## config.mk

```make
export PLATFORM = ihp-sg13g2
export DESIGN_NAME = fml_burst_reader
export DESIGN_NICKNAME = d
export VERILOG_FILES = /design/src/rtl/hpdmc_pkg.sv /design/src/rtl/fml_burst_fifo.sv /design/src/rtl/fml_burst_reader.sv
export SDC_FILE = /design/constraint.sdc
export NUM_CORES = 1
export LEC_CHECK = 0
export BUFFER_PORTS_ARGS = -buffer_cell sg13g2_buf_4
export CELL_PAD_IN_SITES_DETAIL_PLACEMENT = 1
export CELL_PAD_IN_SITES_GLOBAL_PLACEMENT = 2
export CORE_MARGIN = 20
export CORE_UTILIZATION = 47
export DETAILED_ROUTE_END_ITERATION = 12
export PLACE_DENSITY_LB_ADDON = 0.1
export SLEW_MARGIN = 5
export SYNTH_ARGS = -nofsm -noshare
export SYNTH_HDL_FRONTEND = slang
export SYNTH_SLANG_ARGS = --single-unit
```

## constraint.sdc

```tcl
create_clock -name sys_clk -period 1.8 [get_ports sys_clk]
set_input_delay 0.27 -clock sys_clk [delete_from_list [all_inputs] [get_ports sys_clk]]
set_output_delay 0.27 -clock sys_clk [all_outputs]
set_load 0.01 [all_outputs]
```

## src/rtl/hpdmc_pkg.sv

```systemverilog
// Shared FML definitions for the SDRAM controller's 4x32 initiator ports.
// Contents: burst geometry (beats per burst, beat width, bytes per burst)
// and the state encoding of the burst reader FSM.
package hpdmc_pkg;

  localparam int FML_BURST_LEN   = 4;
  localparam int FML_BEAT_W      = 32;
  localparam int FML_BURST_BYTES = 16;

  typedef enum logic [2:0] {
    S_IDLE  = 3'd0,
    S_ISSUE = 3'd1,
    S_REQ   = 3'd2,
    S_WDATA = 3'd3,
    S_BEATS = 3'd4,
    S_FIN   = 3'd5
  } fml_state_e;

endpackage

```

## src/rtl/fml_burst_fifo.sv

```systemverilog
// Synchronous first-word-fall-through FIFO buffering FML read beats.
// Ports:
//   sys_clk, sys_rst_n : clock, asynchronous active-low reset
//   push, din          : write one word (caller guarantees space)
//   pop                : consume head word; ignored when empty
//   flush              : discard all contents (takes priority)
//   dout, valid        : head word and its valid flag
//   level              : occupancy in words, 0..2**LOG2
module fml_burst_fifo #(
  parameter int W    = 32,
  parameter int LOG2 = 5
) (
  input  logic          sys_clk,
  input  logic          sys_rst_n,
  input  logic          push,
  input  logic [W-1:0]  din,
  input  logic          pop,
  input  logic          flush,
  output logic [W-1:0]  dout,
  output logic          valid,
  output logic [LOG2:0] level
);

  localparam int DEPTH = 2 ** LOG2;
  localparam logic [LOG2:0] DEPTH_W = (LOG2 + 1)'(DEPTH);

  logic [W-1:0]    mem [DEPTH];
  logic [LOG2-1:0] wr_ptr;
  logic [LOG2-1:0] rd_ptr;
  logic [LOG2:0]   count;
  logic            do_pop;

  assign valid  = (count != '0);
  assign do_pop = pop & valid;
  assign dout   = mem[rd_ptr];
  assign level  = count;

  always_ff @(posedge sys_clk or negedge sys_rst_n) begin
    if (!sys_rst_n) begin
      wr_ptr <= '0;
      rd_ptr <= '0;
      count  <= '0;
    end else if (flush) begin
      wr_ptr <= '0;
      rd_ptr <= '0;
      count  <= '0;
    end else begin
      if (push)   wr_ptr <= wr_ptr + 1'b1;
      if (do_pop) rd_ptr <= rd_ptr + 1'b1;
      case ({push, do_pop})
        2'b10:   count <= count + 1'b1;
        2'b01:   count <= count - 1'b1;
        default: count <= count;
      endcase
    end
  end

  // Storage carries data only, so it is left out of reset.
  always_ff @(posedge sys_clk) begin
    if (push) mem[wr_ptr] <= din;
  end

  // The reader only issues a burst when four free slots exist.
  push_when_full: assert property (@(posedge sys_clk) disable iff (!sys_rst_n)
                                   !(push && (count == DEPTH_W)));

endmodule

```

## src/rtl/fml_burst_reader.sv

```systemverilog
// Read-only FML initiator: fetches nbursts_i consecutive 16-byte bursts
// starting at base_adr_i and streams the words out through a FWFT FIFO.
// Ports:
//   sys_clk, sys_rst_n        : clock, asynchronous active-low reset
//   start_i, abort_i          : transfer control pulses
//   base_adr_i, nbursts_i     : transfer region, sampled at start
//   busy_o, done_o            : transfer active / one-cycle completion pulse
//   fml_*                     : FML 4x32 initiator port (read only)
//   q_data_o/q_valid_o/q_ready_i : word stream out, level_o FIFO occupancy
module fml_burst_reader
  import hpdmc_pkg::*;
#(
  parameter int ADR_W     = 25,
  parameter int FIFO_LOG2 = 5,
  parameter int CNT_W     = 16
) (
  input  logic                  sys_clk,
  input  logic                  sys_rst_n,
  input  logic                  start_i,
  input  logic                  abort_i,
  input  logic [ADR_W-1:0]      base_adr_i,
  input  logic [CNT_W-1:0]      nbursts_i,
  output logic                  busy_o,
  output logic                  done_o,
  output logic [ADR_W-1:0]      fml_adr,
  output logic                  fml_stb,
  output logic                  fml_we,
  output logic [3:0]            fml_sel,
  output logic [FML_BEAT_W-1:0] fml_di,
  input  logic                  fml_eack,
  input  logic                  fml_ack,
  input  logic [FML_BEAT_W-1:0] fml_do,
  output logic [FML_BEAT_W-1:0] q_data_o,
  output logic                  q_valid_o,
  input  logic                  q_ready_i,
  output logic [FIFO_LOG2:0]    level_o
);

  localparam logic [FIFO_LOG2:0] DEPTH_W = (FIFO_LOG2 + 1)'(2 ** FIFO_LOG2);
  localparam logic [FIFO_LOG2:0] BURST_W = (FIFO_LOG2 + 1)'(FML_BURST_LEN);

  fml_state_e         state_q, state_d;
  logic [ADR_W-1:0]   adr_q;
  logic [CNT_W-1:0]   rem_q;
  logic [1:0]         beat_q;
  logic               busy_q;
  logic               done_q;
  logic               abort_pend_q;

  logic               abort_now;
  logic               start_acc;
  logic               burst_end;
  logic               push;
  logic               flush;
  logic [FIFO_LOG2:0] level;
  logic [FIFO_LOG2:0] free;
  logic               space_ok;

  // Only one burst is ever in flight and ISSUE is entered after its last
  // beat has landed, so occupancy alone gives the free space.
  assign free      = DEPTH_W - level;
  assign space_ok  = (free >= BURST_W);
  assign abort_now = abort_pend_q | abort_i;

  always_comb begin
    state_d   = state_q;
    start_acc = 1'b0;
    burst_end = 1'b0;
    push      = 1'b0;
    flush     = 1'b0;
    case (state_q)
      S_IDLE: begin
        if (start_i) begin
          start_acc = 1'b1;
          state_d   = (nbursts_i == '0) ? S_FIN : S_ISSUE;
        end
      end
      S_ISSUE: begin
        if (abort_now)     state_d = S_FIN;
        else if (space_ok) state_d = S_REQ;
      end
      // Strobe must stay up until eack even if an abort arrives.
      S_REQ: begin
        if (fml_eack) state_d = S_WDATA;
      end
      S_WDATA: begin
        if (fml_ack) begin
          push    = 1'b1;
          state_d = S_BEATS;
        end
      end
      // Beats 1..3 follow the ack on consecutive cycles without handshake.
      S_BEATS: begin
        push = 1'b1;
        if (beat_q == 2'd3) begin
          burst_end = 1'b1;
          state_d   = ((rem_q == CNT_W'(1)) || abort_now) ? S_FIN : S_ISSUE;
        end
      end
      S_FIN: begin
        flush   = abort_pend_q;
        state_d = S_IDLE;
      end
      default: state_d = S_IDLE;
    endcase
  end

  always_ff @(posedge sys_clk or negedge sys_rst_n) begin
    if (!sys_rst_n) begin
      state_q      <= S_IDLE;
      adr_q        <= '0;
      rem_q        <= '0;
      beat_q       <= '0;
      busy_q       <= 1'b0;
      done_q       <= 1'b0;
      abort_pend_q <= 1'b0;
    end else begin
      state_q <= state_d;
      done_q  <= (state_q == S_FIN);

      if (state_q == S_FIN) busy_q <= 1'b0;
      else if (start_acc)   busy_q <= 1'b1;

      if (state_q == S_FIN)                        abort_pend_q <= 1'b0;
      else if (state_q != S_IDLE && abort_i)       abort_pend_q <= 1'b1;

      if (start_acc) begin
        adr_q <= base_adr_i & ~ADR_W'(4'hF);
        rem_q <= nbursts_i;
      end else if (burst_end) begin
        adr_q <= adr_q + ADR_W'(FML_BURST_BYTES);
        rem_q <= rem_q - 1'b1;
      end

      if (state_q == S_WDATA && fml_ack) beat_q <= 2'd1;
      else if (state_q == S_BEATS)       beat_q <= beat_q + 1'b1;
    end
  end

  fml_burst_fifo #(
    .W    (FML_BEAT_W),
    .LOG2 (FIFO_LOG2)
  ) u_fifo (
    .sys_clk   (sys_clk),
    .sys_rst_n (sys_rst_n),
    .push      (push),
    .din       (fml_do),
    .pop       (q_ready_i),
    .flush     (flush),
    .dout      (q_data_o),
    .valid     (q_valid_o),
    .level     (level)
  );

  assign busy_o  = busy_q;
  assign done_o  = done_q;
  assign fml_adr = adr_q;
  assign fml_stb = (state_q == S_REQ);
  assign fml_we  = 1'b0;
  assign fml_sel = 4'hF;
  assign fml_di  = '0;
  assign level_o = level;

endmodule
```

==> results of run 1 <==
layout make-up:
| class | instances | area, µm² | area share [%] |
|---|---|---|---|
| repair buffers | 873 | 13170 | 11.07 |
| multi-input cells | 2061 | 35870 | 30.17 |
| clock buffers | 194 | 8778 | 7.383 |
| inverters | 32 | 188.7 | 0.1587 |
| tie cells | 1065 | 7729 | 6.501 |
| flip-flops and latches | 1085 | 53160 | 44.71 |
sequential cells by signal, indices dropped and copies added, names as in the netlist:
register,flops
beat_q,2
u_fifo.mem,1024
u_fifo.level,6
done_o,1
state_q,3
fml_adr,21
u_fifo.wr_ptr,5
busy_o,1
rem_q,16
u_fifo.rd_ptr,5
abort_pend_q,1
cell usage after synthesis (9+ instances only):
library cell and n:
a221oi_1 33, nor3_1 18, nand2_1 75, o21ai_1 108, buf_2 71, a22oi_1 50
nand3b_1 12, or2_1 9, nand3_1 42, buf_4 67, nor2b_1 43, a21oi_1 64
mux2_1 1109, dfrbpq_1 1085, nor4_1 13, mux4_1 225, nor2_2 32, and2_1 38
buf_8 100, buf_1 228, nor2_1 75, inv_1 30, nand4_1 22, xnor2_1 12
buf_16 17, nand2b_1 40
stage by stage:
| step | power (W) | utilization, % | setup TNS [ns] | std cells |
|---|---|---|---|---|
| 6_report | 0.08657 | 59.20 | -8.591 | 5310 |
| 5_1_grt | 0.08927 | 59.20 | -14.29 | 5310 |
| 4_1_cts | 0.08595 | 58.76 | -11.27 | 5293 |
| 3_5_place_dp | 0.06079 | 53.15 | -0.4522 | 5024 |
| 3_3_place_gp | 0.06054 | 53.15 | -0.3914 | 5024 |
| 2_1_floorplan | 0.05334 | - | 0 | 4726 |
cell families (layout without fill, tap and decap cells):
| kind of cell | Yosys count | after routing | synth area share [%] |
|---|---|---|---|
| other | 2 | 1065 | 0.01520 |
| AND/OR/NAND/NOR | 451 | 451 | 4.357 |
| AO/OA/AOI/OAI | 261 | 261 | 2.784 |
| XOR/XNOR | 15 | 15 | 0.2280 |
| flip-flops | 1085 | 1085 | 55.67 |
| multiplexers | 1334 | 1334 | 30.05 |
| buffers and inverters | 515 | 1099 | 6.891 |
per-layer routing:
layer / share of wire, % / routed length [µm] / vias to the layer above / GRT usage, %
Metal4: 0.78 / 1694 / 2 / 0.02395
Metal2: 52 / 113900 / 15296 / 26.70
Metal5: 0.0037 / 8 / - / 0
Metal3: 47 / 101400 / 238 / 19.50
Metal1: - / - / 16573 / -
power breakdown:
group          total (W)  internal (W)  switching, W
Combinational     0.0234        0.0140       0.00939
Sequential        0.0397        0.0381       0.00159
Clock             0.0234        0.0156       0.00779
Total             0.0866        0.0678        0.0188
critical path, delay by kind of cell, from the launching register on:
kind	cells	cell delay, ns
buffers and inverters	5	0.55
muxes	2	0.27
and+or+nand+nor	1	0.07
DFF	1	0.20
AOI/OAI and AO/OA	2	0.42
worst paths after layout:
path,startpoint,end,slack [ns],cells past startpoint
hold reg to reg,u_fifo.mem[1][20]$_DFFE_PP_,u_fifo.mem[1][20]$_DFFE_PP_,0.31,1
min in group asynchronous,sys_rst_n,fml_adr[16]$_DFFE_PN0P_,0.44,2
max in group asynchronous,sys_rst_n,abort_pend_q$_DFFE_PN0P_,0.83,4
setup / recovery,u_fifo.rd_ptr[2]$_DFFE_PN0P_,q_data_o[4],-0.41,10
setup reg to reg,state_q[2]$_DFFE_PN0P_,u_fifo.mem[1][6]$_DFFE_PP_,0.11,8
hold / removal,fml_do[7],u_fifo.mem[10][7]$_DFFE_PP_,0.09,2
repair_timing:
action | in CTS | in global routing
pin swaps | 46 | 37
hold buffers | 57 | 0
setup endpoints to repair | 32 | 291
setup buffers | 20 | 20
resized for setup | 197 | 85
endpoints found under the hold margin | 132 | 0
==> out/results.tsv, run 1 <==
stage	metric	value	unit
sta	max_slew.worst_pin.slew	0.3572	ns
placed_design	place_ws	-0.1132	ns
detailed_routing	wl_per_cell	40.86	µm
worst_setup_path	critPathRequiredTime	1.53	ns
logic_synthesis	yosysSeqAreaShare	55.67	%
logic_synthesis	yosys.area.top_type	dfrbpq_1	
cts	clkLatencyLatePin	0.43	ns
cts	cts_buffer_depth	4	
layout	num_antenna_cells	0	
floorplanning	tap_cells	0	
global_route	grt_overflow	0	
flow_run	maxCapViolCount	0	
logic_synthesis	avgSynthCellArea	26.07	µm²
layout	fin_area	0.1189	mm²
power_and_ir_drop	power.leakage	5677	nW
sta	hold_slack	0.09400	ns
worst_setup_path	worstSetupEndpointType	output pin	
layout	nNetsFinal	5383	
sta	report.final.slew_viol_count	0	
worst_setup_path	max_stage_delay	0.29	ns
sta	finalHoldViolCount	0	
layout	final_common_cell	mux2_1	
sta	fmax	451.5	MHz
detailed_routing	num_vias	32109	
cts	root_buffer	buf_16	
worst_setup_path	worstSetupStartpointType	flop	
global_route	grt_pass1_wl	309300	µm
sta	skew	0.01372	ns
global_route	grt_pass1_vias	35563	
layout	area_delta_synth_final	24.52	%
logic_synthesis	ys_warn_count	1	
cts	cts_tree	done	
worst_setup_path	crit_fanout	8	
logic_synthesis	synth_flop_cell	dfrbpq_1	
logic_synthesis	ys_types	38	
placed_design	dpl.hpwl	159500	µm
placed_design	placed_area	0.1067	mm²
placed_design	finalWeightedCongestion	0.5177	
power_and_ir_drop	ir_worst_vdd	30750	µV
detailed_routing	drt_pass1_iterations	5	
floorplanning	die_area	0.2408	mm²
cts	htreeDepth	5	
global_route	antenna_found_initial	0	
layout	final_cell_mix	1108 x mux2_1, 1081 x dfrbpq_1, 1028 x tiehi, 258 x buf_1, 229 x buf_16	
status	violations	max-fanout violations, negative setup slack	
sta	drv_fanout	1	
floorplanning	row_count	118	
min_path	hold_class	input port to flop	
worst_setup_path	worstPathArrival	1.94	ns
placed_design	io_buffer_count	138	
sta	worst_slack	-0.4147	ns
worst_setup_path	crit_chain	buf_4 -> buf_8 -> buf_4 -> mux2_1 -> mux4_1 -> nand2b_1 -> o21ai_1 -> a221oi_1 -> buf_2 -> buf_8	
cts	numCtsBuffers	185	
logic_synthesis	syn_inst	3663	
logic_synthesis	synth_seq_cells	1085	
logic_synthesis	syn_area	0.09548	mm²
cts	path_clk_slew	0.03	ns
detailed_routing	totalWireLength	217000	µm
global_route	grt_usage	11.40	%
sta	fin_crit_sh	123.0	%
sta	rsz0062_at_grt	yes	
detailed_routing	drc	0	
floorplanning	dieWidth	490.7	µm
status	status	finished, violations left	
floorplanning	initial_core_util	47.54	%
floorplanning	coreArea	0.2008	mm²
logic_synthesis	synth_top_area_share	55.67	%
floorplanning	ios	184	
cts	clock_sinks	1085	
worst_setup_path	slowest_stage	a221oi_1	
layout	fill_cells	10988	
worst_setup_path	critPathKind	flop to output pin	
sta	slew-limit-headroom	85.75	%
logic_synthesis	synth_area_leaders	dfrbpq_1 56%, mux2_1 21%, mux4_1 9.0%, buf_8 2.5%, buf_1 1.7%	
power_and_ir_drop	power.density	728.2	mW/mm²
detailed_routing	drt.antenna.violating_nets	0	
detailed_routing	viasPerCell	6.047	
floorplanning	die_y	490.7	µm
sta	layout_min_cycle_time	2.215	ns
layout	drive_gt1_share	15.71	%
sta	setup_viol_count_final	32	
global_route	grt_max_degree	17	
detailed_routing	drt_iter0_drc	1398	
No activity file was read; power rests on OpenSTA's default activity.
==> run 2, diff against run 1 <==
--- a/config.mk
+++ b/config.mk
@@ -10,8 +10,10 @@
 export CELL_PAD_IN_SITES_GLOBAL_PLACEMENT = 2
 export CORE_MARGIN = 20
 export CORE_UTILIZATION = 47
+export CTS_CLUSTER_DIAMETER = 100
 export DETAILED_ROUTE_END_ITERATION = 12
 export PLACE_DENSITY_LB_ADDON = 0.1
+export SETUP_SLACK_MARGIN = 0.02
 export SLEW_MARGIN = 5
 export SYNTH_ARGS = -nofsm -noshare
 export SYNTH_HDL_FRONTEND = slang
==> out/results.tsv, run 2 (same netlist as run 1, synthesis figures left out) <==
stage	metric	value	unit
global_route	grt_max_degree	17	
sta	drv_fanout	1	
sta	worst_slack	-0.3850	ns
layout	drive_gt1_share	15.39	%
worst_setup_path	worstPathArrival	1.92	ns
floorplanning	tap_cells	0	
worst_setup_path	crit_chain	buf_8 -> buf_2 -> and3_2 -> buf_1 -> a21o_1 -> o21ai_1 -> a221oi_1 -> buf_2 -> buf_8	
detailed_routing	viasPerCell	6.062	
layout	fin_util	58.94	%
layout	final_cell_mix	1109 x mux2_1, 1081 x dfrbpq_1, 1028 x tiehi, 258 x buf_1, 225 x mux4_1	
global_route	antenna_found_initial	0	
floorplanning	die_y	490.7	µm
detailed_routing	totalWireLength	217200	µm
worst_setup_path	max_stage_delay	0.27	ns
cts	clock_sinks	1085	
layout	fill_cells	11003	
detailed_routing	num_vias	32145	
worst_setup_path	slowest_stage	a221oi_1	
cts	path_clk_slew	0.03	ns
global_route	grt_pass1_vias	35555	
flow_run	maxCapViolCount	0	
placed_design	place_ws	-0.1132	ns
sta	setup_viol_count_final	32	
layout	largest_register_ffs	1024	
worst_setup_path	worstSetupEndpointType	output pin	
cts	root_buffer	buf_16	
floorplanning	initial_core_util	47.54	%
worst_setup_path	crit_fanout	7	
cts	clkLatencyLatePin	0.41	ns
power_and_ir_drop	ir_worst_vdd	26220	µV
placed_design	io_buffer_count	138	
floorplanning	die_area	0.2408	mm²
cts	htreeDepth	5	
cts	cts_tree	done	
global_route	grt_pass1_wl	309800	µm
layout	num_antenna_cells	0	
detailed_routing	drc	0	
power_and_ir_drop	power.density	725.7	mW/mm²
sta	rsz0062_at_grt	yes	
sta	finalHoldViolCount	0	
layout	max_flop_register	u_fifo.mem	
sta	report.final.slew_viol_count	0	
worst_setup_path	cp.buffers_inverters	5	
sta	slew-limit-headroom	85.11	%
floorplanning	dieWidth	490.7	µm
sta	layout_min_cycle_time	2.185	ns
min_path	hold_class	input port to flop	
floorplanning	coreArea	0.2008	mm²
worst_setup_path	critPathKind	flop to output pin	
placed_design	finalWeightedCongestion	0.5177	
status	violations	max-fanout violations, negative setup slack	
power_and_ir_drop	power.leakage	5699	nW
layout	area_delta_synth_final	23.97	%
floorplanning	row_count	118	
worst_setup_path	critPathRequiredTime	1.53	ns
placed_design	dpl.hpwl	159500	µm
cts	cts_buffer_depth	4	
cts	numCtsBuffers	185	
detailed_routing	drt_iter0_drc	1392	
status	status	finished, violations left	
worst_setup_path	worstSetupStartpointType	flop	
sta	fmax	457.7	MHz
layout	nNetsFinal	5374	
floorplanning	ios	184	
global_route	grt_overflow	0	
sta	skew	0.01125	ns
detailed_routing	wl_per_cell	40.97	µm
detailed_routing	drt.antenna.violating_nets	0	
sta	fin_crit_sh	121.4	%
worst_setup_path	cp_top_family	buffers and inverters	
sta	max_slew.worst_pin.slew	0.3734	ns
detailed_routing	drt_pass1_iterations	5	
global_route	grt_usage	11.41	%
layout	final_common_cell	mux2_1	
## run 2: cell count changes in the layout (fill, tap and decap cells not counted), moves of 2 or more
cell / previous run / this run
buf_16: 229 / 216
buf_2: 118 / 115
inv_1: 26 / 30
nand2_1: 72 / 74
and2_1: 33 / 35
nand2_2: 3 / 1
a21oi_1: 59 / 61
a21oi_2: 5 / 3
buf_8: 199 / 201
and2_2: 5 / 3
buf_4: 206 / 209
## run 2: routing by layer
| layer | vias to the layer above | part of all wire, % | wire length, µm | global-route usage (%) |
|---|---|---|---|---|
| Metal4 | 0 | 0.92 | 2006 | 0.03764 |
| Metal2 | 15333 | 52 | 113600 | 26.67 |
| Metal3 | 262 | 47 | 101700 | 19.52 |
| Metal1 | 16550 | - | - | - |
| Metal5 | - | 0 | 0 | 0 |
## run 2: per-stage QoR
| step | instance area (µm²) | TNS, ns | hold slack (ns) | power [W] | instances |
|---|---|---|---|---|---|
| after detailed placement | 106700 | -0.4522 | 0.2986 | 0.06079 | 5024 |
| after global routing | 118400 | -13.41 | 0.009955 | 0.08864 | 5303 |
| final | 118400 | -7.425 | 0.09858 | 0.08590 | 5303 |
| after floorplan | 103200 | 0 | 0.2722 | 0.05334 | 4726 |
| after global placement | 106700 | -0.3914 | 0.2877 | 0.06054 | 5024 |
| after CTS | 117700 | -11.20 | 0.0007597 | 0.08561 | 5286 |
## run 2: timing repair
item	in CTS	in global routing
pin swaps	39	32
hold endpoints to repair	129	1
setup buffers	10	19
hold buffers	57	1
gates resized for setup	181	52
endpoints found under the setup margin	32	397
## run 2: area by class of cell
class	count	area [µm²]	area share (%)
clock buffers	193	8754	7.396
clock inverters	3	16.33	0.01380
inverters	32	183.3	0.1548
multi-input cells	2061	35840	30.28
flip-flops and latches	1085	53160	44.91
tie cells	1065	7729	6.530
repair buffers	864	12680	10.71
## run 2: final timing paths
path,start,to,slack (ns),cells after the start
min reg2reg,u_fifo.mem[9][9]$_DFFE_PP_,u_fifo.mem[9][9]$_DFFE_PP_,0.31,1
max,u_fifo.rd_ptr[1]$_DFFE_PN0P_,q_data_o[4],-0.39,9
min in group asynchronous,sys_rst_n,fml_adr[16]$_DFFE_PN0P_,0.44,2
max in group asynchronous,sys_rst_n,u_fifo.level[2]$_DFFE_PN0P_,0.83,4
max reg2reg,state_q[2]$_DFFE_PN0P_,u_fifo.mem[11][14]$_DFFE_PP_,0.12,10
min,fml_do[9],u_fifo.mem[3][9]$_DFFE_PP_,0.1,2
## run 2: where the power goes
group	switching, W	internal (W)
clock	0.00775	0.0156
sequential	0.00160	0.0381
combinational	0.00926	0.0136
## run 2: worst register-to-register path: stages (launching register included)
cell and delay, ns:
dfrbpq_1 0.20, nor2b_2 0.18, a22oi_1 0.09, buf_2 0.12
nand3b_1 0.11, buf_4 0.10, buf_2 0.13, nor2_2 0.12
buf_2 0.18, buf_8 0.14, mux2_1 0.18
==> run 3, diff against run 2 <==
--- a/config.mk
+++ b/config.mk
@@ -9,8 +9,9 @@
 export CELL_PAD_IN_SITES_DETAIL_PLACEMENT = 1
 export CELL_PAD_IN_SITES_GLOBAL_PLACEMENT = 2
 export CORE_MARGIN = 20
-export CORE_UTILIZATION = 47
+export CORE_UTILIZATION = 45
 export CTS_CLUSTER_DIAMETER = 100
+export CTS_CLUSTER_SIZE = 6
 export DETAILED_ROUTE_END_ITERATION = 12
 export PLACE_DENSITY_LB_ADDON = 0.1
 export SETUP_SLACK_MARGIN = 0.02
==> out/results.tsv, run 3 (same netlist as run 1, synthesis figures left out) <==
stage	metric	value	unit
worst_setup_path	worstPathArrival	1.84	ns
sta	max_slew.worst_pin.slew	0.3280	ns
global_route	antenna_found_initial	1	
cts	path_clk_slew	0.02	ns
sta	rsz0062_at_grt	yes	
min_path	worstHoldStart	nbursts_i[9]	
sta	finalHoldViolCount	0	
power_and_ir_drop	p_switching	0.01960	W
worst_setup_path	worstSetupEndpointType	output pin	
status	violations	max-fanout violations, negative setup slack	
layout	num_antenna_cells	0	
global_route	grt_pass1_vias	35770	
power_and_ir_drop	power_frac_clock	30.7	%
cts	cts_buffer_depth	4	
global_route	grt_pass1_wl	309500	µm
cts	htreeDepth	5	
floorplanning	die_area	0.2506	mm²
layout	largest_register_ffs	1024	
placed_design	io_buffer_count	138	
power_and_ir_drop	power_frac_comb	25.7	%
global_route	grt_max_degree	17	
worst_setup_path	reg2reg_setup_slack	0.13	ns
power_and_ir_drop	seqPwrFrac	43.6	%
detailed_routing	drt_pass1_iterations	5	
detailed_routing	viasPerCell	5.967	
worst_setup_path	crit_chain	buf_16 -> buf_16 -> buf_8 -> nor2b_2 -> buf_8 -> a22oi_1 -> o21ai_1 -> o21ai_1 -> o21ai_1 -> buf_2 -> buf_8	
worst_setup_path	r2r_start	state_q[1]$_DFFE_PN0P_	
worst_setup_path	max_stage_delay	0.24	ns
status	status	finished, violations left	
worst_setup_path	timing.rr.end	u_fifo.mem[31][20]$_DFFE_PP_	
power_and_ir_drop	power	0.09113	W
power_and_ir_drop	power.leakage	6190	nW
floorplanning	coreArea	0.2105	mm²
cts	root_buffer	buf_16	
detailed_routing	totalWireLength	217600	µm
placed_design	finalWeightedCongestion	0.4771	
layout	area_delta_synth_final	27.02	%
sta	fin_crit_sh	117.3	%
floorplanning	die_y	500.6	µm
floorplanning	dieWidth	500.6	µm
min_path	hold_depth	4	
worst_setup_path	critPathRequiredTime	1.53	ns
placed_design	dpl.hpwl	160200	µm
power_and_ir_drop	swShare	21.51	%
detailed_routing	num_vias	32103	
sta	worst_slack	-0.3112	ns
layout	max_flop_register	u_fifo.mem	
detailed_routing	wl_per_cell	40.44	µm
layout	drive_gt1_share	16.06	%
global_route	grt_overflow	0	
sta	hold_slack	0.1136	ns
detailed_routing	drt_iter0_drc	1311	
worst_setup_path	worstRegToRegCells	9	
power_and_ir_drop	power.density	751.4	mW/mm²
cts	cts_tree	done	
sta	report.final.slew_viol_count	0	
worst_setup_path	crit_fanout	8	
layout	fin_util	57.60	%
min_path	hold_class	input port to flop	
floorplanning	tap_cells	0	
layout	final_cell_mix	1105 x mux2_1, 1081 x dfrbpq_1, 1028 x tiehi, 296 x buf_1, 281 x buf_16	
cts	clkLatencyLatePin	0.43	ns
floorplanning	row_count	121	
global_route	grt_usage	11.01	%
floorplanning	ios	184	
sta	fmax	473.7	MHz
sta	layout_min_cycle_time	2.111	ns
power_and_ir_drop	ir_worst_vdd	16180	µV
worst_setup_path	worstSetupStartpointType	flop	
worst_setup_path	slowest_stage	o21ai_1	
floorplanning	initial_core_util	45.35	%
layout	final_common_cell	mux2_1	
sta	slew-limit-headroom	86.92	%
worst_setup_path	critPathKind	flop to output pin	
flow_run	maxCapViolCount	0	
cts	clock_sinks	1085	
min_path	min_to	rem_q[9]$_DFFE_PN0P_	
sta	skew	0.01106	ns
sta	setup_viol_count_final	32	
cts	numCtsBuffers	230	
sta	drv_fanout	1	
power_and_ir_drop	p_int	0.07153	W
layout	nNetsFinal	5450	
detailed_routing	drt.antenna.violating_nets	0	
detailed_routing	drc	0	
run 3: cell count changes in the layout (fill, tap and decap cells not counted), sizes merged:
cell / delta
buf: +68
dlygate4sd3: +11
inv: -2
run 3: power by group through the flow:
stage / clock (W) / combinational (W) / sequential [W]
finish: 0.0280 / 0.0235 / 0.0397
detailed placement: 0 / 0.0210 / 0.0399
global route: 0.0291 / 0.0250 / 0.0400
floorplan: 0 / 0.0141 / 0.0392
global placement: 0 / 0.0209 / 0.0399
CTS: 0.0281 / 0.0231 / 0.0397
run 3: critical path: cells and delay by family (launching register included):
family	cells	cell delay, ns
AO/OA/AOI/OAI	4	0.47
buffers and inverters	6	0.57
flip-flops	1	0.20
AND/OR/NAND/NOR	1	0.16
run 3: layout make-up:
class                      instances  area [µm²]
sequential                      1085       53160
tie                             1065        7729
clock inverter                     1       5.443
clock buffer                     241       10930
fill                           11616       89260
timing repair buffer             895       13350
multi-input combinational       2061       35920
inverter                          32       185.1
run 3: routing by layer:
layer   vias to the layer above  track usage [%]  routed length, µm
Metal5                        -                0                  5
Metal4                        2          0.02475               1297
Metal3                      206            18.85             101300
Metal2                    15150            25.77             115000
Metal1                    16745                -                  -
run 3: worst max-delay path by stage:
stage / to / slack (ns) / cells past startpoint / from
after detailed placement: q_data_o[7] / -0.11 / 11 / u_fifo.rd_ptr[1]$_DFFE_PN0P_
final: q_data_o[7] / -0.31 / 11 / u_fifo.rd_ptr[0]$_DFFE_PN0P_
after floorplan: q_data_o[3] / 0.35 / 6 / u_fifo.rd_ptr[0]$_DFFE_PN0P_
after CTS: q_data_o[7] / -0.41 / 11 / u_fifo.rd_ptr[0]$_DFFE_PN0P_
after global routing: q_data_o[24] / -0.50 / 10 / u_fifo.rd_ptr[0]$_DFFE_PN0P_
after global placement: q_data_o[7] / -0.12 / 11 / u_fifo.rd_ptr[1]$_DFFE_PN0P_
run 3: metrics by stage:
step                      worst slack [ns]  setup TNS [ns]  area, µm²  cells
after detailed placement           -0.1120         -0.2534     106800   5014
after floorplan                     0.3459               0     103200   4726
after global placement             -0.1152         -0.2695     106800   5014
after global routing               -0.5016          -14.08     121300   5380
after CTS                          -0.4082          -10.89     120600   5360
final                              -0.3112          -7.205     121300   5380
run 3: repair_timing:
action / in CTS / in global routing
setup buffers: 36 / 22
setup endpoints to repair: 34 / 345
hold buffers: 68 / 1
pin swaps: 57 / 45
gates resized for setup: 197 / 56
hold endpoints to repair: 142 / 1
gates cloned: 0 / 0
